This design was run with modified .lib files in place of the original ASAP7 PDK's. Gate delays, capacitances and power were changed (see the excerpt below), so these are not the results of the original ASAP7. The PDK's .lef, .gds and wire RC files are unchanged.

**src/rtl/aes_inv_round_ctrl.sv**
```systemverilog
// Iterative AES-256 inverse-cipher round sequencer: one inverse round per clock, 14 rounds.
// Optional AES_INV_CTRL_ZEROIZE_EN clears the state register on the DONE->IDLE handshake.
module aes_inv_round_ctrl (
  input  logic         clk_i,
  input  logic         rst_i,
  input  logic         key_ready_i,
  input  logic         ct_valid_i,
  output logic         ct_ready_o,
  input  logic [127:0] ct_i,
  output logic [3:0]   key_idx_o,
  input  logic [127:0] key_i,
  output logic [127:0] isb_o,
  input  logic [127:0] isb_i,
  output logic [127:0] imc_o,
  input  logic [127:0] imc_i,
  output logic         pt_valid_o,
  input  logic         pt_ready_i,
  output logic [127:0] pt_o,
  output logic         busy_o
);
  typedef enum logic [1:0] {IDLE, ROUND, FINAL, DONE} fsm_e;

  fsm_e         r_fsm, w_fsm_nxt;
  logic [127:0] r_st, w_st_nxt;
  logic [3:0]   r_rnd, w_rnd_nxt;
  logic [127:0] w_ark;

  assign w_ark  = isb_i ^ key_i;
  assign imc_o  = w_ark;
  assign isb_o  = r_st;
  assign pt_o   = r_st;
  assign busy_o = (r_fsm != IDLE);

  always_ff @(posedge clk_i) begin
    if (rst_i) begin
      r_fsm <= IDLE;
      r_st  <= '0;
      r_rnd <= '0;
    end else begin
      r_fsm <= w_fsm_nxt;
      r_st  <= w_st_nxt;
      r_rnd <= w_rnd_nxt;
    end
  end

  always_comb begin
    w_fsm_nxt  = r_fsm;
    w_st_nxt   = r_st;
    w_rnd_nxt  = r_rnd;
    key_idx_o  = 4'd14;
    ct_ready_o = 1'b0;
    pt_valid_o = 1'b0;
    case (r_fsm)
      IDLE: begin
        ct_ready_o = key_ready_i;
        if (ct_valid_i && key_ready_i) begin
          w_st_nxt  = ct_i ^ key_i;
          w_rnd_nxt = 4'd13;
          w_fsm_nxt = ROUND;
        end
      end
      ROUND: begin
        key_idx_o = r_rnd;
        w_st_nxt  = imc_i;
        w_rnd_nxt = r_rnd - 4'd1;
        if (r_rnd == 4'd1) w_fsm_nxt = FINAL;
      end
      FINAL: begin
        // Last round skips InvMixColumns.
        key_idx_o = 4'd0;
        w_st_nxt  = w_ark;
        w_fsm_nxt = DONE;
      end
      DONE: begin
        key_idx_o  = 4'd0;
        pt_valid_o = 1'b1;
        if (pt_ready_i) begin
          w_fsm_nxt = IDLE;
`ifdef AES_INV_CTRL_ZEROIZE_EN
          w_st_nxt  = '0;
`else
          w_st_nxt  = r_st;
`endif
        end
      end
      default: w_fsm_nxt = IDLE;
    endcase
  end
endmodule
```
**config.mk**
```make
export PLATFORM = asap7
export DESIGN_NAME = aes_inv_round_ctrl
export DESIGN_NICKNAME = d
export VERILOG_FILES = /design/src/rtl/aes_inv_round_ctrl.sv
export SDC_FILE = /design/constraint.sdc
export NUM_CORES = 1
export LEC_CHECK = 0
export ABC_AREA = 1
export BUFFER_PORTS_ARGS = -buffer_cell BUFx4_ASAP7_75t_R
export CAP_MARGIN = 30
export CELL_PAD_IN_SITES_DETAIL_PLACEMENT = 1
export CELL_PAD_IN_SITES_GLOBAL_PLACEMENT = 1
export CORE_AREA = 1 1 30.2 30.4
export CORNER = TC
export CTS_CLUSTER_SIZE = 14
export DETAILED_ROUTE_END_ITERATION = 10
export DIE_AREA = 0 0 31.2 31.4
export GPL_ROUTABILITY_DRIVEN = 0
export GPL_TIMING_DRIVEN = 0
export PLACE_DENSITY = 0.64
export SYNTH_ARGS = -nofsm -noshare
export SYNTH_HDL_FRONTEND = slang
export SYNTH_SLANG_ARGS = --single-unit
export TC_NLDM_LIB_FILES = /design/modified/asap7sc7p5t_AO_RVT_TT_nldm_211120.lib /design/modified/asap7sc7p5t_INVBUF_RVT_TT_nldm_220122.lib /design/modified/asap7sc7p5t_OA_RVT_TT_nldm_211120.lib /design/modified/asap7sc7p5t_SIMPLE_RVT_TT_nldm_211120.lib /design/modified/asap7sc7p5t_SEQ_RVT_TT_nldm_220123.lib
export TNS_END_PERCENT = 1
```
**constraint.sdc**
```tcl
# times in ps, capacitances in fF
create_clock -name clk_i -period 497 [get_ports clk_i]
set_input_delay 49.7 -clock clk_i [delete_from_list [all_inputs] [get_ports clk_i]]
set_output_delay 49.7 -clock clk_i [all_outputs]
set_load 1 [all_outputs]
```
**asap7_excerpts/config.mk**
```make
# Some lines of asap7/config.mk
# A value set with ?= is a default, which the design's own settings replace.
export DONT_USE_CELLS          = *x1p*_ASAP7* *xp*_ASAP7*
export DONT_USE_CELLS          += SDF* ICG*
export PLACE_DENSITY ?= 0.60
export MIN_ROUTING_LAYER       ?= M2
export MIN_CLK_ROUTING_LAYER   ?= M4
export MAX_ROUTING_LAYER       ?= M7
```
**asap7_excerpts/tech.lef**
```lef
# Some lines of asap7/lef/asap7_tech_1x_201209.lef
LAYER M1
  TYPE ROUTING ;
  DIRECTION VERTICAL ;
  PITCH 0.036 ;
  WIDTH 0.018 ;
END M1
LAYER M2
  TYPE ROUTING ;
  DIRECTION HORIZONTAL ;
  WIDTH 0.018 ;
  PITCH 0.045 0.036 ;
END M2
LAYER M3
  TYPE ROUTING ;
  DIRECTION VERTICAL ;
  PITCH 0.036 ;
  WIDTH 0.018 ;
END M3
LAYER M4
  TYPE ROUTING ;
  DIRECTION HORIZONTAL ;
  PITCH 0.048 ;
  WIDTH 0.024 ;
END M4
LAYER M5
  TYPE ROUTING ;
  DIRECTION VERTICAL ;
  PITCH 0.048 ;
  WIDTH 0.024 ;
END M5
LAYER M6
  TYPE ROUTING ;
  DIRECTION HORIZONTAL ;
  PITCH 0.064 ;
  WIDTH 0.032 ;
END M6
LAYER M7
  TYPE ROUTING ;
  DIRECTION VERTICAL ;
  PITCH 0.064 ;
  WIDTH 0.032 ;
  TYPE ROUTING ;
  DIRECTION VERTICAL ;
END M7
# Some lines of asap7/lef/asap7sc7p5t_28_R_1x_220121a.lef
SITE asap7sc7p5t
  CLASS CORE ;
  SIZE 0.054 BY 0.270 ;
END asap7sc7p5t
```
**asap7_excerpts/setRC.tcl**
```tcl
# Some lines of asap7/setRC.tcl
# kohm/um and fF/um, for estimates until the routed wires are extracted.
set_layer_rc -layer M2 -resistance 4.62311E-02 -capacitance 1.84542E-01
set_layer_rc -layer M3 -resistance 3.63251E-02 -capacitance 1.53955E-01
set_layer_rc -layer M4 -resistance 2.03083E-02 -capacitance 1.89434E-01
set_layer_rc -layer M5 -resistance 1.93005E-02 -capacitance 1.71593E-01
set_layer_rc -layer M6 -resistance 1.18619E-02 -capacitance 1.76146E-01
set_layer_rc -layer M7 -resistance 1.25311E-02 -capacitance 1.47030E-01
set_wire_rc -signal -resistance 3.23151E-02 -capacitance 1.73323E-01
set_wire_rc -clock -resistance 5.13971E-02 -capacitance 1.44549E-01
```
**asap7_excerpts/modified/cells.lib**
```liberty
/* modified .lib: these are not the original PDK's values */
/* Excerpt of the modified library that the flow read. It holds, for a selection of cell families,
   the type with the most total area after synthesis (run 1). It also covers part of the worst setup
   path after layout (run 1). Some of that path's arcs have their delay table, with only the index
   points near the path's slews and loads. Of an arc's conditions, only those that set its delay on
   the path are kept. Further tables are examples, with their first few index points only. All files
   have the units and conditions of the first. Other cells, attributes and tables are omitted. */
/* /design/modified/asap7sc7p5t_AO_RVT_TT_nldm_211120.lib (modified) */
library (asap7sc7p5t_AO_RVT_TT_nldm_211120) {
  delay_model : table_lookup;
  capacitive_load_unit (1,ff);
  leakage_power_unit : "1pW";
  time_unit : "1ps";
  voltage_unit : "1V";
  nom_voltage : 0.7;
  lu_table_template (delay_template_7x7_x1) {
    variable_1 : input_net_transition;
    variable_2 : total_output_net_capacitance;
  }
  cell (AO21x1_ASAP7_75t_R) {
    area : 0.08748;
    pin (Y) {
      direction : output;
      function : "(A1 * A2) + (B)";
      max_capacitance : 46.08;
      timing () {
        related_pin : "B";
        timing_sense : positive_unate;
        timing_type : combinational;
        when : "(!A1 * A2)";
        cell_fall (delay_template_7x7_x1) {
          index_1 ("20, 40");
          index_2 ("0.72, 1.44");
          values ( \
            "32.495, 36.4962", \
            "38.203, 42.3391" \
          );
        }
      }
    }
    pin (A1) {
      direction : input;
      capacitance : 0.628308;
    }
    pin (A2) {
      direction : input;
      capacitance : 0.644123;
    }
    pin (B) {
      direction : input;
      capacitance : 0.644933;
    }
  }
  cell (AOI21x1_ASAP7_75t_R) {
    area : 0.11664;
    leakage_power () {
      value : 159.968;
    }
    pin (Y) {
      direction : output;
      function : "(!A1 * !B) + (!A2 * !B)";
      max_capacitance : 23.04;
    }
    pin (A1) {
      direction : input;
      capacitance : 1.25715;
    }
    pin (A2) {
      direction : input;
      capacitance : 1.08852;
    }
    pin (B) {
      direction : input;
      capacitance : 1.28184;
    }
  }
}
/* /design/modified/asap7sc7p5t_INVBUF_RVT_TT_nldm_220122.lib (modified) */
library (asap7sc7p5t_INVBUF_RVT_TT_nldm_211120) {
  lu_table_template (delay_template_7x7_x1) {
    variable_1 : input_net_transition;
    variable_2 : total_output_net_capacitance;
  }
  cell (BUFx2_ASAP7_75t_R) {
    area : 0.0729;
    leakage_power () {
      value : 240.11;
    }
    pin (Y) {
      direction : output;
      function : "A";
      max_capacitance : 92.16;
    }
    pin (A) {
      direction : input;
      capacitance : 0.737305;
    }
  }
  cell (BUFx4_ASAP7_75t_R) {
    area : 0.10206;
    pin (Y) {
      direction : output;
      function : "A";
      max_capacitance : 184.32;
      timing () {
        related_pin : "A";
        timing_sense : positive_unate;
        timing_type : combinational;
        cell_fall (delay_template_7x7_x1) {
          index_1 ("5, 10, 20");
          index_2 ("2.88, 5.76");
          values ( \
            "26.4966, 30.1795", \
            "28.173, 31.8345", \
            "31.7872, 35.4613" \
          );
        }
      }
    }
    pin (A) {
      direction : input;
      capacitance : 0.743476;
    }
  }
  cell (INVx1_ASAP7_75t_R) {
    area : 0.04374;
    leakage_power () {
      value : 45.5313;
    }
    pin (Y) {
      direction : output;
      function : "!A";
      max_capacitance : 46.08;
      timing () {
        related_pin : "A";
        timing_sense : negative_unate;
        timing_type : combinational;
        cell_fall (delay_template_7x7_x1) {
          index_1 ("20, 40");
          index_2 ("2.88, 5.76");
          values ( \
            "28.8907, 43.4843", \
            "38.5956, 55.0269" \
          );
        }
      }
    }
    pin (A) {
      direction : input;
      capacitance : 0.632327;
    }
  }
}
/* /design/modified/asap7sc7p5t_OA_RVT_TT_nldm_211120.lib (modified) */
library (asap7sc7p5t_OA_RVT_TT_nldm_211120) {
  lu_table_template (delay_template_7x7_x1) {
    variable_1 : input_net_transition;
    variable_2 : total_output_net_capacitance;
  }
  power_lut_template (power_template_7x7_x1) {
    variable_1 : input_transition_time;
    variable_2 : total_output_net_capacitance;
  }
  cell (OA22x2_ASAP7_75t_R) {
    area : 0.1458;
    leakage_power () {
      value : 204.191;
    }
    pin (Y) {
      direction : output;
      function : "(A1 * B1) + (A1 * B2) + (A2 * B1) + (A2 * B2)";
      max_capacitance : 92.16;
      timing () {
        related_pin : "A1";
        timing_sense : positive_unate;
        timing_type : combinational;
        cell_rise (delay_template_7x7_x1) {
          index_1 ("5, 10");
          index_2 ("1.44, 2.88");
          values ( \
            "26.2696, 30.682", \
            "28.0535, 32.4517" \
          );
        }
      }
      internal_power () {
        related_pin : "B2";
        when : "(!A1 * A2 * !B1)";
        rise_power (power_template_7x7_x1) {
          index_1 ("5, 10, 20");
          index_2 ("1.44, 2.88");
          values ( \
            "0.162198, 0.17009", \
            "0.158944, 0.166539", \
            "0.153856, 0.159465" \
          );
        }
      }
    }
    pin (A1) {
      direction : input;
      capacitance : 0.667627;
    }
    pin (A2) {
      direction : input;
      capacitance : 0.714753;
    }
    pin (B1) {
      direction : input;
      capacitance : 0.610185;
    }
    pin (B2) {
      direction : input;
      capacitance : 0.676684;
    }
  }
}
/* /design/modified/asap7sc7p5t_SIMPLE_RVT_TT_nldm_211120.lib (modified) */
library (asap7sc7p5t_SIMPLE_RVT_TT_nldm_211120) {
  lu_table_template (delay_template_7x7_x1) {
    variable_1 : input_net_transition;
    variable_2 : total_output_net_capacitance;
  }
  power_lut_template (power_template_7x7_x1) {
    variable_1 : input_transition_time;
    variable_2 : total_output_net_capacitance;
  }
  cell (AND3x1_ASAP7_75t_R) {
    area : 0.08748;
    leakage_power () {
      value : 121.92;
    }
    pin (Y) {
      direction : output;
      function : "(A * B * C)";
      max_capacitance : 46.08;
      timing () {
        related_pin : "A";
        timing_sense : positive_unate;
        timing_type : combinational;
        cell_rise (delay_template_7x7_x1) {
          index_1 ("5, 10, 20");
          index_2 ("0.72, 1.44");
          values ( \
            "31.9787, 37.501", \
            "33.8705, 39.4619", \
            "38.055, 43.4857" \
          );
        }
      }
    }
    pin (A) {
      direction : input;
      capacitance : 0.784374;
    }
    pin (B) {
      direction : input;
      capacitance : 0.73551;
    }
    pin (C) {
      direction : input;
      capacitance : 0.734546;
    }
  }
  cell (NAND2x1_ASAP7_75t_R) {
    area : 0.08748;
    leakage_power () {
      value : 141.415;
    }
    pin (Y) {
      direction : output;
      function : "(!A) + (!B)";
      max_capacitance : 46.08;
      timing () {
        related_pin : "B";
        timing_sense : negative_unate;
        timing_type : combinational;
        cell_rise (delay_template_7x7_x1) {
          index_1 ("40, 80, 160");
          index_2 ("5.76, 11.52");
          values ( \
            "55.6155, 85.9204", \
            "74.3237, 105.587", \
            "102.569, 143.971" \
          );
        }
      }
    }
    pin (A) {
      direction : input;
      capacitance : 1.18822;
    }
    pin (B) {
      direction : input;
      capacitance : 1.1884;
    }
  }
  cell (NOR2x1_ASAP7_75t_R) {
    area : 0.08748;
    leakage_power () {
      value : 89.4485;
    }
    pin (Y) {
      direction : output;
      function : "(!A * !B)";
      max_capacitance : 46.08;
      timing () {
        related_pin : "B";
        timing_sense : negative_unate;
        timing_type : combinational;
        cell_fall (delay_template_7x7_x1) {
          index_1 ("80, 160, 320");
          index_2 ("0.72, 1.44, 2.88");
          values ( \
            "21.6016, 27.7777, 37.5617", \
            "28.8635, 37.291, 50.6021", \
            "38.9113, 50.3802, 68.1433" \
          );
        }
      }
    }
    pin (A) {
      direction : input;
      capacitance : 1.44196;
    }
    pin (B) {
      direction : input;
      capacitance : 1.46474;
    }
  }
  cell (XNOR2x2_ASAP7_75t_R) {
    area : 0.16038;
    leakage_power () {
      value : 383.19;
    }
    pin (Y) {
      direction : output;
      function : "(A * B) + (!A * !B)";
      max_capacitance : 92.16;
      timing () {
        related_pin : "A";
        timing_sense : positive_unate;
        timing_type : combinational;
        when : "B";
        cell_rise (delay_template_7x7_x1) {
          index_1 ("5, 10");
          index_2 ("1.44, 2.88");
          values ( \
            "23.9082, 27.943", \
            "25.1688, 29.2031" \
          );
        }
      }
      internal_power () {
        related_pin : "B";
        when : "!A";
        rise_power (power_template_7x7_x1) {
          index_1 ("5, 10, 20");
          index_2 ("1.44, 2.88, 5.76");
          values ( \
            "0.426031, 0.43285, 0.439551", \
            "0.422587, 0.429123, 0.435579", \
            "0.417515, 0.424051, 0.430874" \
          );
        }
      }
    }
    pin (A) {
      direction : input;
      capacitance : 1.37144;
    }
    pin (B) {
      direction : input;
      capacitance : 1.32589;
    }
  }
}
/* /design/modified/asap7sc7p5t_SEQ_RVT_TT_nldm_220123.lib (modified) */
library (asap7sc7p5t_SEQ_RVT_TT_nldm_220123) {
  lu_table_template (delay_template_7x7) {
    variable_1 : input_net_transition;
    variable_2 : total_output_net_capacitance;
  }
  power_lut_template (passive_power_template_7x1) {
    variable_1 : input_transition_time;
  }
  cell (DFFHQNx1_ASAP7_75t_R) {
    area : 0.2916;
    leakage_power () {
      value : 333.119;
    }
    pin (QN) {
      direction : output;
      function : "IQN";
      max_capacitance : 46.08;
      timing () {
        related_pin : "CLK";
        timing_sense : non_unate;
        timing_type : rising_edge;
        cell_rise (delay_template_7x7) {
          index_1 ("5, 10, 20, 40");
          index_2 ("1.44, 2.88");
          values ( \
            "63.1454, 72.8278", \
            "65.2574, 74.9419", \
            "69.2343, 78.9177", \
            "75.8259, 85.5163" \
          );
        }
      }
    }
    pin (CLK) {
      direction : input;
      capacitance : 0.52221;
      internal_power () {
        when : "(!D * !QN)";
        fall_power (passive_power_template_7x1) {
          index_1 ("5, 10");
          values ( \
            "0.636959, 0.63315" \
          );
        }
      }
    }
    pin (D) {
      direction : input;
      capacitance : 0.614704;
    }
    ff (IQN,IQNN) {
      clocked_on : "CLK";
      next_state : "!D";
    }
  }
}
```
Results with the modified .lib:
Yosys cells after proc, flatten, opt, wreduce, memory -nomap -nowiden:

Index checks and enable logic that the tools add are counted.

* add/subtract/negate cells: 1
* equal/unequal tests: 7
* multiplexer cells: 11
* bitwise gates (word level): 3
* reductions and logical operators: 8

Operator list (number)
* $pmux 128 s3: 1
* $xor 128x128->128: 2
* $mux 128: 1
* $pmux 4 s2: 2
* $pmux 2 s4: 1
* $mux 2: 3
* $ne 2x2->1 const B: 3
* $eq 2x2->1 const B: 2
* $eq 4x1->1 const B: 1
* $mux 4: 1
* $reduce_and 2->1: 2
* $reduce_bool 2->1: 2
* $sub 4x1->4 const B: 1
* $reduce_and 3->1: 1
* $eq 2x1->1 const B: 1
* $logic_not 2->1: 1
* $mux 1: 2
* $reduce_or 2->1: 1
* $logic_and 1x1->1: 1
* $not 1->1: 1

* flip-flop bits (word level): 134
* input port bits: 517
* output and inout bits: 391
* logic and storage cells: 33

Depth between registers and ports, before layout:

Gate-level depths: netlist (run 1).

* depth after elaboration: 3
* depth in mapped cells: 9
* depth with buffers taken out: 6

Worst setup path before layout (run 1):

Ideal clock, no wire load.

* path kind: register to register
* from: register r_fsm[0]
* to: register r_st[85] (netlist: isb_o[85])
* setup time: 24.8 ps
* arrival: 318.5 ps
* required time: 472.2 ps
* slack: 153.7 ps
* cell stages (with the launch flop): 10
* buffers on the path: 3
* clock period less this slack: 343.3 ps
* cell sequence: DFFHQNx1 -> BUFx4f -> NAND2x2 -> INVx3 -> AOI21x1 -> INVx2 -> BUFx3 -> BUFx4f -> NOR2x1 -> AOI21x1

* longest elaborated chain between the ends: 3
* elaborated cells on any way between the ends: 8
* those cells by class: 4 x eq/ne; 1 x mux; 1 x bitwise; 2 x reduce/logical

RTL lines
* start, declared: RTL line 23 `fsm_e r_fsm, w_fsm_nxt;`
* start signal, assigned: RTL line 40 `r_fsm <= w_fsm_nxt;`
* $logic_not 2->1 / $eq 2x2->1 (equally long branches): RTL line 53 `case (r_fsm)`
* $ne 2x2->1 (no line) / $not 1->1 (equally long branches)
* $reduce_and 2->1 (no line)
* end signal, assigned: RTL line 41 `r_st <= w_st_nxt;`
* end, declared: RTL line 24 `logic [127:0] r_st, w_st_nxt;`

Several ways; a longest one is shown, not always the timed one.
A chain may end at the register's enable or synchronous reset.

Worst setup path after layout (run 1):

* from: register r_fsm[0]
* to: output key_idx_o[3]

* longest elaborated chain between the ends: 3
* elaborated cells on any way between the ends: 5
* those cells by class: 3 x eq/ne; 1 x mux; 1 x reduce/logical

RTL lines
* $eq 2x2->1: RTL line 53
* $reduce_or 2->1 (no line)
* $pmux 4 s2 (*): RTL line 53
* end, declared: RTL line 10 `output logic [3:0] key_idx_o,`

Every way passes the cells marked *; elsewhere a longest branch is shown, timed or not.

Cells and area after synthesis (run 1), for the excerpt's cell types:

Instances and area
* XNOR2x2: number 256, total area 41.057 um^2
* DFFHQNx1: number 134, total area 39.074 um^2
* OA22x2: number 128, total area 18.662 um^2
* AOI21x1: number 135, total area 15.746 um^2
* BUFx2: number 210, total area 15.309 um^2
* NOR2x1: number 139, total area 12.160 um^2
* INVx1: number 267, total area 11.679 um^2
* AND3x1: number 129, total area 11.285 um^2
* NAND2x1: number 9, total area 0.787 um^2
* AO21x1: number 5, total area 0.437 um^2
* other types (11): number 158, total area 18.385 um^2
* total: number 1570, total area 184.583 um^2

Slew, load and delay along the final worst setup path (run 1):

With extracted wires. A load is pins plus wire; the timer also models wire resistance, so a delay can differ from the table's value at that load.

* path kind: register to output
* launch clock arrival: 94.7 ps

Arc by arc
* DFFHQNx1: timing arc CLK->QN, edges rise->rise, input wire delay 0.0 ps, slew at the input 14.6 ps, fanout 1, output load 1.44 fF, cell delay 67.0 ps
* BUFx4f: timing arc A->Y, edges rise->rise, input wire delay 0.1 ps, slew at the input 30.0 ps, fanout 7, output load 10.54 fF, cell delay 32.1 ps
* INVx1: timing arc A->Y, edges rise->fall, input wire delay 0.9 ps, slew at the input 29.4 ps, fanout 4, output load 3.71 fF, cell delay 37.8 ps
* NAND2x1: timing arc B->Y, edges fall->rise, input wire delay 0.1 ps, slew at the input 49.3 ps, fanout 5, output load 7.05 fF, cell delay 66.3 ps
* NOR2x1: timing arc B->Y, edges rise->fall, input wire delay 0.8 ps, slew at the input 96.3 ps, fanout 2, output load 1.56 fF, cell delay 30.5 ps
* AO21x1: timing arc B->Y, edges fall->fall, input wire delay 0.1 ps, slew at the input 33.3 ps, fanout 1, output load 0.80 fF, cell delay 36.7 ps
* BUFx4: timing arc A->Y, edges fall->fall, input wire delay 0.1 ps, slew at the input 15.9 ps, fanout 1, output load 2.30 fF, cell delay 29.4 ps

* arrival: 397.4 ps
* required time: 447.3 ps
* slack: 49.9 ps

Results with the modified .lib:
==> results_dict.tcl, run 1 <==
set metrics [dict create \
    r2r-start "r_fsm[0]$_SDFFE_PP0P_" \
    synth_area_per_cell_sq_um 0.118 \
    cts_buffer_depth 2 \
    ant_nets 0 \
    vias 18000 \
    netlist.area_leader.share_pct 22.2 \
    initial_core_util_pct 21.7 \
    synth_nets 2087 \
    antenna_cells 0 \
    ys_seq_elements 134 \
    power_density_nw_per_um2 8680 \
    final_util_pct 34.4 \
    critPathLaunchType "flip-flop" \
    holdCritPathClass "in2reg" \
    area_growth_pct 58.5 \
    outcome "completed" \
    vias_per_cell 6.46 \
    synthFlopType "DFFHQNx1" \
    cp_slowest_cell "DFFHQNx1" \
    dp_cells 2748 \
    gr-total-overflow 0 \
    cp-end-kind "output port" \
    cts_tree "built" \
    cp.buffers_inverters 3 \
    final.setup.tns_ps 0 \
    nFillCells 5110 \
    whs_ps 5.44 \
    cpPeakStageDelay_ps 67 \
    io_pins 908 \
    grt_setup_unrepaired "false" \
    setup_violations 0 \
    worst_pin_slew_ps 108 \
    whs_path_depth 4 \
    finalHoldViolations 0 \
    cp_cell_sequence "BUFx4f, INVx1, NAND2x1, NOR2x1, AO21x1, BUFx4" \
    slew_headroom_pct 66.3 \
    rows 108 \
    vdd.ir_drop.worst_v 0.00351 \
    portBuffers 907 \
    clock_skew_ps 7.84 \
    async_reset_ff_share_pct 0 \
    routed_wl_mm 8.57 \
    die_y_microns 31.4 \
    whs_endpoint "isb_o[17]$_SDFFE_PP0P_" \
    cpLargestDelayFamily "buffers and inverters" \
    synthCells 1570 \
    die_area_sq_um 980 \
    max_freq_mhz 2240 \
    min_from "imc_i[17]" \
    cts_max_level 4 \
    hpwl_mm 7.48 \
    grt_pass1_vias 17800 \
    coreArea_sq_um 850 \
    fin_ws_ps 49.9 \
    cap_viol_max_count 0 \
    power_leakage_nw 419 \
    yosysSeqAreaShare_pct 21.2 \
    die_w_microns 31.2 \
    cts_resized 0 \
    grt_pass1_wl_mm 11.8 \
    period_share_pct 90.0 \
    clkSinkCount 134 \
    final_layout_size_suffix_gt1_share_pct 62.0 \
    yosys_warnings 1 \
    post_drt_wl_per_cell_microns 3.08 \
    cp_max_fo 7 \
    cts_root_buf "BUFx8" \
    synth.distinct_cells 21 \
    cts_buffers 17 \
    critical_path_class "reg2out" \
    crit_required_ps 447 \
    netlist_area_sq_um 185 \
    arrival_ps 397 \
    firstDrtPassIters 4 \
    netlist.top_cell.by_area "XNOR2x2" \
    rr_worst_depth 9 \
    drc 0 \
    rr_endpoint "isb_o[25]$_SDFFE_PP0P_" \
    maxSlewViolCount 0 \
    dpl_worst_slack_ps 97.0 \
    grt_use_total_pct 10.2 \
    fin_nets 3015 \
    timing.final.crit_period_ps 447 \
    rrSetupSlack_ps 106 \
    layoutNonFillerInstCount 2781 \
    clkTransAtPathRegs_ps 16 \
    grt_max_degree 17 \
    clock_latency_ps 95 \
    ys_top_cells_by_area "XNOR2x2 (22%), DFFHQNx1 (21%), OA22x2 (10%)" \
    first_iter_violations 213 \
]
==> per-layer routing <==
layer  GRT usage, %  wire [microns]
M7                0               0
M6                0               1
M5             5.23             730
M4             5.84            1030
M3             19.0            3680
M2             20.4            3130
==> final cells by class <==
cell class / instances / area, sq um / share of cell area [%]
Clock buffer: 21 / 6.24 / 2.13
Sequential cell: 134 / 39.1 / 13.4
Buffer: 228 / 17.3 / 5.92
Inverter: 269 / 11.8 / 4.04
Clock inverter: 10 / 1.15 / 0.394
Timing Repair Buffer: 909 / 92.7 / 31.7
Tap cell: 271 / 7.90 / 2.70
Multi-Input combinational cell: 939 / 116 / 39.8
==> worst max path at each step <==
stage,startpoint,endpoint,slack [ps],cells past startpoint
floorplan,r_fsm[0]$_SDFFE_PP0P_,isb_o[85]$_SDFFE_PP0P_,154,9
detailed placement,r_fsm[0]$_SDFFE_PP0P_,isb_o[51]$_SDFFE_PP0P_,97,9
global placement,r_fsm[0]$_SDFFE_PP0P_,isb_o[51]$_SDFFE_PP0P_,101,9
global route,r_fsm[0]$_SDFFE_PP0P_,key_idx_o[3],27,6
CTS,r_fsm[0]$_SDFFE_PP0P_,key_idx_o[3],43,6
finish,r_fsm[0]$_SDFFE_PP0P_,key_idx_o[3],50,6
==> flip-flops by register name, summed over array words and instances (netlist names) <==
signal  flops
r_fsm       2
r_rnd       4
isb_o     128
==> cells in the mapped netlist, types with 4 or more instances <==
| library cell | number |
|---|---|
| XNOR2x2 | 256 |
| AO21x1 | 5 |
| INVx1 | 267 |
| BUFx3 | 4 |
| BUFx4f | 13 |
| OA22x2 | 128 |
| AOI21x1 | 135 |
| BUFx2 | 210 |
| DFFHQNx1 | 134 |
| AND3x1 | 129 |
| NOR2x1 | 139 |
| OAI21x1 | 133 |
| NAND2x1 | 9 |
==> through the flow <==
stage | power [mW] | area [sq um]
final | 2.54 | 293
after detailed placement | 2.14 | 285
after CTS | 2.57 | 293
after global placement | 2.13 | 285
after global routing | 2.63 | 293
after floorplan | 1.52 | 185
==> cells in the final DEF, fill, tap and decap left out <==
cell type	instances
BUFx4	907
INVx1	267
XNOR2x2	256
BUFx2	212
NOR2x1	139
AOI21x1	135
DFFHQNx1	134
OAI21x1	133
AND3x1	129
OA22x2	128
BUFx16f	18
BUFx4f	13
NAND2x1	9
AO21x1	5
INVx3	4
BUFx3	4
BUFx6f	3
INVx6	3
INVx4	3
NAND2x2	1
INVx2	1
XOR2x2	1
OA21x2	1
NAND3x1	1
NOR3x1	1
BUFx8	1
CKINVDCx5p33	1
==> worst reg2reg max path, delay by kind of cell, from the launching register on <==
family | cells | stage delay, ps
buffers and inverters | 5 | 199
AO/OA/AOI/OAI | 2 | 53
AND/OR/NAND/NOR | 2 | 56
flip-flops | 1 | 67
==> what timing repair did <==
item	4_1_cts	5_1_grt
setup endpoints to repair	0	0
hold buffers	2	0
setup buffers	0	0
hold endpoints to repair	4	0
==> logic make-up (layout without fill, tap and decap cells) <==
logic type	count (synthesis)	count (layout)	share of synthesized area, %
buf+inv	497	1437	15.8
compound gates	402	402	27.3
simple gates	280	280	13.4
xor+xnor	257	257	22.3
flops	134	134	21.2
==> where the power goes <==
group | switching, mW | internal (mW)
registers | 0.0265 | 0.524
logic | 0.864 | 0.697
clock network | 0.194 | 0.233
Note: power is estimated with default switching activity, not from simulation.
==> run 2, diff against run 1 <==
Settings changed: ABC_AREA 1 to 0, CORE_AREA 1 1 30.2 30.4 to 1 1 30.3 30.5, DIE_AREA 0 0 31.2 31.4 to 0 0 31.3 31.5, PLACE_DENSITY 0.64 to 0.62.
Results with the modified .lib:
==> run 2 against run 1 <==
Sequential cell count unchanged. Worst setup slack worse by 16 ps. Routed wire length up 3.3%. Critical path depth up 1. Via count up 0.45%. Fmax down 3.6%. Largest cell class unchanged. Largest power group unchanged.
==> results_dict.tcl, run 2 <==
set metrics [dict create \
    final.setup.tns_ps 0 \
    cp_max_fo 10 \
    portBuffers 907 \
    maxSlewViolCount 0 \
    ant_nets 0 \
    finalHoldViolations 0 \
    synth_most_common_cell "OA21x2" \
    grt_max_degree 20 \
    cts_tree "built" \
    die_area_sq_um 986 \
    vdd.ir_drop.worst_v 0.00369 \
    worst_pin_slew_ps 164 \
    slew_headroom_pct 48.8 \
    netlist_area_sq_um 175 \
    first_iter_violations 261 \
    final_layout_size_suffix_gt1_share_pct 78.2 \
    largest_reg_flops 128 \
    arrival_ps 414 \
    cts_buffers 17 \
    grt_pass1_vias 17600 \
    grt_use_total_pct 10.4 \
    clkPwrFrac_pct 20.9 \
    p_switching_mw 0.759 \
    cp_slowest_cell "DFFHQNx1" \
    initial_core_util_pct 20.5 \
    synthFlopType "DFFHQNx1" \
    routed_wl_mm 8.85 \
    die_y_microns 31.5 \
    drc 0 \
    firstDrtPassIters 4 \
    grt_setup_unrepaired "false" \
    power_density_nw_per_um2 7440 \
    cpPeakStageDelay_ps 77 \
    synth.distinct_cells 27 \
    antenna_cells 0 \
    timing.final.crit_period_ps 464 \
    cts_root_buf "BUFx8" \
    swShare_pct 36.0 \
    vias_per_cell 6.82 \
    ys_seq_elements 134 \
    cap_viol_max_count 0 \
    vias 18100 \
    synth_area_per_cell_sq_um 0.122 \
    hpwl_mm 7.72 \
    outcome "completed" \
    yosysSeqAreaShare_pct 22.4 \
    seq_power_share_pct 23.9 \
    async_reset_ff_share_pct 0 \
    cp_cell_sequence "BUFx6f, INVx3, BUFx4f, BUFx4f, OR3x1, INVx1, BUFx4" \
    clock_skew_ps 7.77 \
    critical_path_class "reg2out" \
    crit_required_ps 447 \
    power_leakage_nw 436 \
    clkTransAtPathRegs_ps 18 \
    clock_latency_ps 95 \
    final_common_cell "BUFx4" \
    netlist.top_cell.by_area "DFFHQNx1" \
    area_growth_pct 62.4 \
    power_mw 2.11 \
    cts_max_level 4 \
    holdCritPathClass "in2reg" \
    cts_buffer_depth 2 \
    p_comb_share_pct 55.2 \
    fin_nets 2879 \
    clkSinkCount 134 \
    synth_commonest_cells "OA21x2 (225), XOR2x2 (222), BUFx2 (220), DFFHQNx1 (134), INVx1 (133)" \
    final_cell_mix "BUFx4 (907), OA21x2 (225), XOR2x2 (222)" \
    gr-total-overflow 0 \
    netlist.area_leader.share_pct 22.4 \
    synth_nets 1952 \
    ys_top_cells_by_area "DFFHQNx1 (22%), XOR2x2 (20%), OA21x2 (13%)" \
    period_share_pct 93.3 \
    post_drt_wl_per_cell_microns 3.35 \
    synthCells 1435 \
    yosys_warnings 1 \
    max_freq_mhz 2160 \
    critPathLaunchType "flip-flop" \
    cp_common_cell "BUFx4f" \
    whs_ps 18.4 \
    cp-end-kind "output port" \
    coreArea_sq_um 853 \
    rows 108 \
    grt_pass1_wl_mm 12.0 \
    p_int_mw 1.35 \
    io_pins 908 \
    die_w_microns 31.3 \
    setup_violations 0 \
]
## run 2: cell types whose count changed in the layout (fill, tap and decap cells not counted), moves of 94 or more
cell and delta:
OA21x2 +224, OAI21x1 -132, NOR2x1 -106, AND2x2 +96, XNOR2x2 -222, XOR2x2 +221, OR4x1 +94, OA22x2 -128
AOI21x1 -131, OA211x2 +95, AND3x1 -123, INVx1 -133
## run 2: area by class of cell
class | count | area (sq um)
fillers | 4940 | 570
multi-input cells | 927 | 112
repair buffers | 909 | 92.7
flip-flops and latches | 134 | 39.1
plain buffers | 237 | 18.1
well taps | 271 | 7.90
clock buffers | 21 | 6.44
inverters | 136 | 6.05
clock inverters | 11 | 1.92
## run 2: final timing paths
path | startpoint | end | slack [ps] | depth (start not counted)
setup / recovery | r_fsm[1]$_SDFFE_PP0P_ | key_idx_o[0] | 33 | 7
hold reg to reg | isb_o[93]$_SDFFE_PP0P_ | isb_o[93]$_SDFFE_PP0P_ | 78 | 1
setup reg to reg | r_fsm[1]$_SDFFE_PP0P_ | isb_o[109]$_SDFFE_PP0P_ | 112 | 7
hold / removal | rst_i | isb_o[99]$_SDFFE_PP0P_ | 18 | 3
## run 2: kinds of logic (layout without fill, tap and decap cells)
family,count (synthesis),in the layout,share of synthesized area [%]
compound gates,394,394,25.6
buf+inv,374,1314,13.8
simple gates,277,277,14.7
xor+xnor,256,256,23.5
flops,134,134,22.4
## run 2: stage by stage
stage | worst slack [ps] | area, sq um | utilization (%) | cells
2_1_floorplan | 167 | 175 | - | 1435
3_3_place_gp | 89.0 | 275 | 32.3 | 2613
3_5_place_dp | 88.8 | 275 | 32.3 | 2613
4_1_cts | 3.21 | 284 | 33.2 | 2645
5_1_grt | 10.8 | 284 | 33.3 | 2646
6_report | 33.4 | 284 | 33.3 | 2646
## run 2: repair_timing
| action | in CTS | in global routing |
|---|---|---|
| gates resized for setup | 3 | 0 |
| hold buffers | 1 | 0 |
| endpoints found under the hold margin | 2 | 0 |
| setup endpoints to repair | 3 | 1 |
| setup buffers | 0 | 1 |
## run 2: metal layers
metal  track usage (%)  routed length, microns
M7                   0                       0
M4                6.03                    1140
M6                   0                       0
M3                19.7                    3900
M5                4.63                     637
M2                20.9                    3170
## run 2: worst max-delay path: cells and delay by family, from the launching register on
kind	cells	cell delay (ps)
flip-flops	1	77
AND/OR/NAND/NOR	1	48
buffers and inverters	6	180
## run 2: power by group through the flow
stage / clock network (mW) / logic, mW / registers (mW)
floorplan: 0 / 0.679 / 0.511
global placement: 0 / 1.17 / 0.515
detailed placement: 0 / 1.17 / 0.515
CTS: 0.449 / 1.18 / 0.504
global route: 0.459 / 1.22 / 0.507
finish: 0.442 / 1.17 / 0.504
==> run 3, diff against run 2 <==
Settings changed: ABC_CLOCK_PERIOD_IN_PS set to 497, PLACE_DENSITY 0.62 to 0.66.
Results with the modified .lib:
==> run 3 against run 2 <==
Final cell count unchanged. Worst hold slack got worse by 5.6 ps. Global-route usage decreased by 0.19 points. Clock skew increased by 0.70 ps. Worst setup slack got worse by 4.1 ps. Register-to-register slack got worse by 21 ps. Critical path depth shrank 1. Fmax fell by 0.87%. Critical endpoint is now key_idx_o[1]. Largest cell class unchanged. Largest power group unchanged.
==> results_dict.tcl, run 3 (synthesis results as in run 2) <==
set metrics [dict create \
    final_cell_mix "BUFx4 (907), OA21x2 (225), XOR2x2 (222)" \
    vias 17800 \
    routed_wl_mm 8.67 \
    rrSetupSlack_ps 91 \
    die_y_microns 31.5 \
    area_growth_pct 62.0 \
    critPathLaunchType "flip-flop" \
    final_layout_size_suffix_gt1_share_pct 78.2 \
    nFillCells 4962 \
    grt_max_degree 20 \
    r2r-start "r_fsm[1]$_SDFFE_PP0P_" \
    fin_nets 2879 \
    whs_endpoint "r_fsm[0]$_SDFFE_PP0P_" \
    die_w_microns 31.3 \
    cts_tree "built" \
    vdd.ir_drop.worst_v 0.00419 \
    whs_path_depth 3 \
    hpwl_mm 7.58 \
    gr-total-overflow 0 \
    cts_buffer_depth 2 \
    ant_nets 0 \
    dpl_worst_slack_ps 57.6 \
    fin_ws_ps 29.3 \
    dr_wl_m3_mm 3.70 \
    grt_use_total_pct 10.2 \
    drc 0 \
    power_density_nw_per_um2 7430 \
    power_leakage_nw 436 \
    vias_per_cell 6.74 \
    slew_headroom_pct 38.2 \
    die_area_sq_um 986 \
    wl_m2_mm 3.22 \
    cp_max_fo 19 \
    grt_setup_unrepaired "false" \
    critical_path_class "reg2out" \
    grt_pass1_vias 17500 \
    clock_skew_ps 8.47 \
    max_freq_mhz 2140 \
    cts_buffers 17 \
    crit_required_ps 447 \
    clkSinkCount 134 \
    setup_violations 0 \
    final.setup.tns_ps 0 \
    timing.final.crit_period_ps 468 \
    m4RoutedLength_mm 1.07 \
    coreArea_sq_um 853 \
    period_share_pct 94.1 \
    initial_core_util_pct 20.5 \
    cp-end-kind "output port" \
    arrival_ps 418 \
    maxSlewViolCount 0 \
    whs_ps 12.8 \
    worst_pin_slew_ps 198 \
    outcome "completed" \
    finalHoldViolations 0 \
    firstDrtPassIters 3 \
    grt_pass1_wl_mm 11.9 \
    antenna_cells 0 \
    clkTransAtPathRegs_ps 14 \
    cts_root_buf "BUFx8" \
    portBuffers 907 \
    largest_reg_flops 128 \
    post_drt_wl_per_cell_microns 3.28 \
    hold_buffers 0 \
    rows 108 \
    cts_max_level 4 \
    holdCritPathClass "in2reg" \
    rr_endpoint "isb_o[81]$_SDFFE_PP0P_" \
    cap_viol_max_count 0 \
    io_pins 908 \
    first_iter_violations 196 \
    min_from "pt_ready_i" \
    rr_worst_depth 8 \
    final_common_cell "BUFx4" \
    clock_latency_ps 98 \
]
## run 3: final cells by class
| class | instances | area, sq um | area share (%) |
|---|---|---|---|
| multi-input cells | 927 | 112 | 39.4 |
| repair buffers | 909 | 92.7 | 32.8 |
| flip-flops and latches | 134 | 39.1 | 13.8 |
| plain buffers | 237 | 18.1 | 6.40 |
| well taps | 271 | 7.90 | 2.79 |
| clock buffers | 22 | 6.59 | 2.33 |
| inverters | 136 | 6.05 | 2.14 |
| clock inverters | 10 | 1.09 | 0.386 |
## run 3: layer usage
layer	global-route usage [%]	vias up
M6	0	0
M4	5.77	490
M2	20.9	9388
M1	-	6559
M7	0	-
M3	18.9	1388
M5	4.93	6
## run 3: repair_timing
action                                  4_1_cts  5_1_grt
endpoints found under the setup margin        3        3
setup buffers                                 1        1
resized for setup                             4        0
pin swaps                                     0        0
## run 3: worst max-delay path: stages, from the launching register on
cell	delay, ps
DFFHQNx1	80
BUFx6f	31
INVx3	17
BUFx3	35
BUFx4f	53
AOI21x1	37
BUFx4	42
## run 3: worst max path at each step
stage                     startpoint                      to  depth (start not counted)
6_report       r_fsm[1]$_SDFFE_PP0P_            key_idx_o[1]                          6
5_1_grt        r_fsm[1]$_SDFFE_PP0P_            key_idx_o[0]                          7
3_3_place_gp   r_fsm[1]$_SDFFE_PP0P_            key_idx_o[1]                          7
2_1_floorplan  r_fsm[1]$_SDFFE_PP0P_  isb_o[85]$_SDFFE_PP0P_                          7
4_1_cts        r_fsm[1]$_SDFFE_PP0P_            key_idx_o[1]                          6
3_5_place_dp   r_fsm[1]$_SDFFE_PP0P_            key_idx_o[1]                          7
## run 3: per-stage QoR
step           util, %  power, mW  cell area [sq um]  instances
6_report          33.2       2.10                283       2646
5_1_grt           33.2       2.18                283       2646
4_1_cts           33.2       2.12                283       2645
3_5_place_dp      32.3       1.69                275       2613
3_3_place_gp      32.3       1.68                275       2613
2_1_floorplan        -       1.19                175       1435
## run 3: where the power goes
part / leakage (nW) / switching (mW) / internal [mW]
Sequential: 44.2 / 0.0291 / 0.475
Clock: 19.2 / 0.195 / 0.242
Combinational: 373 / 0.526 / 0.636
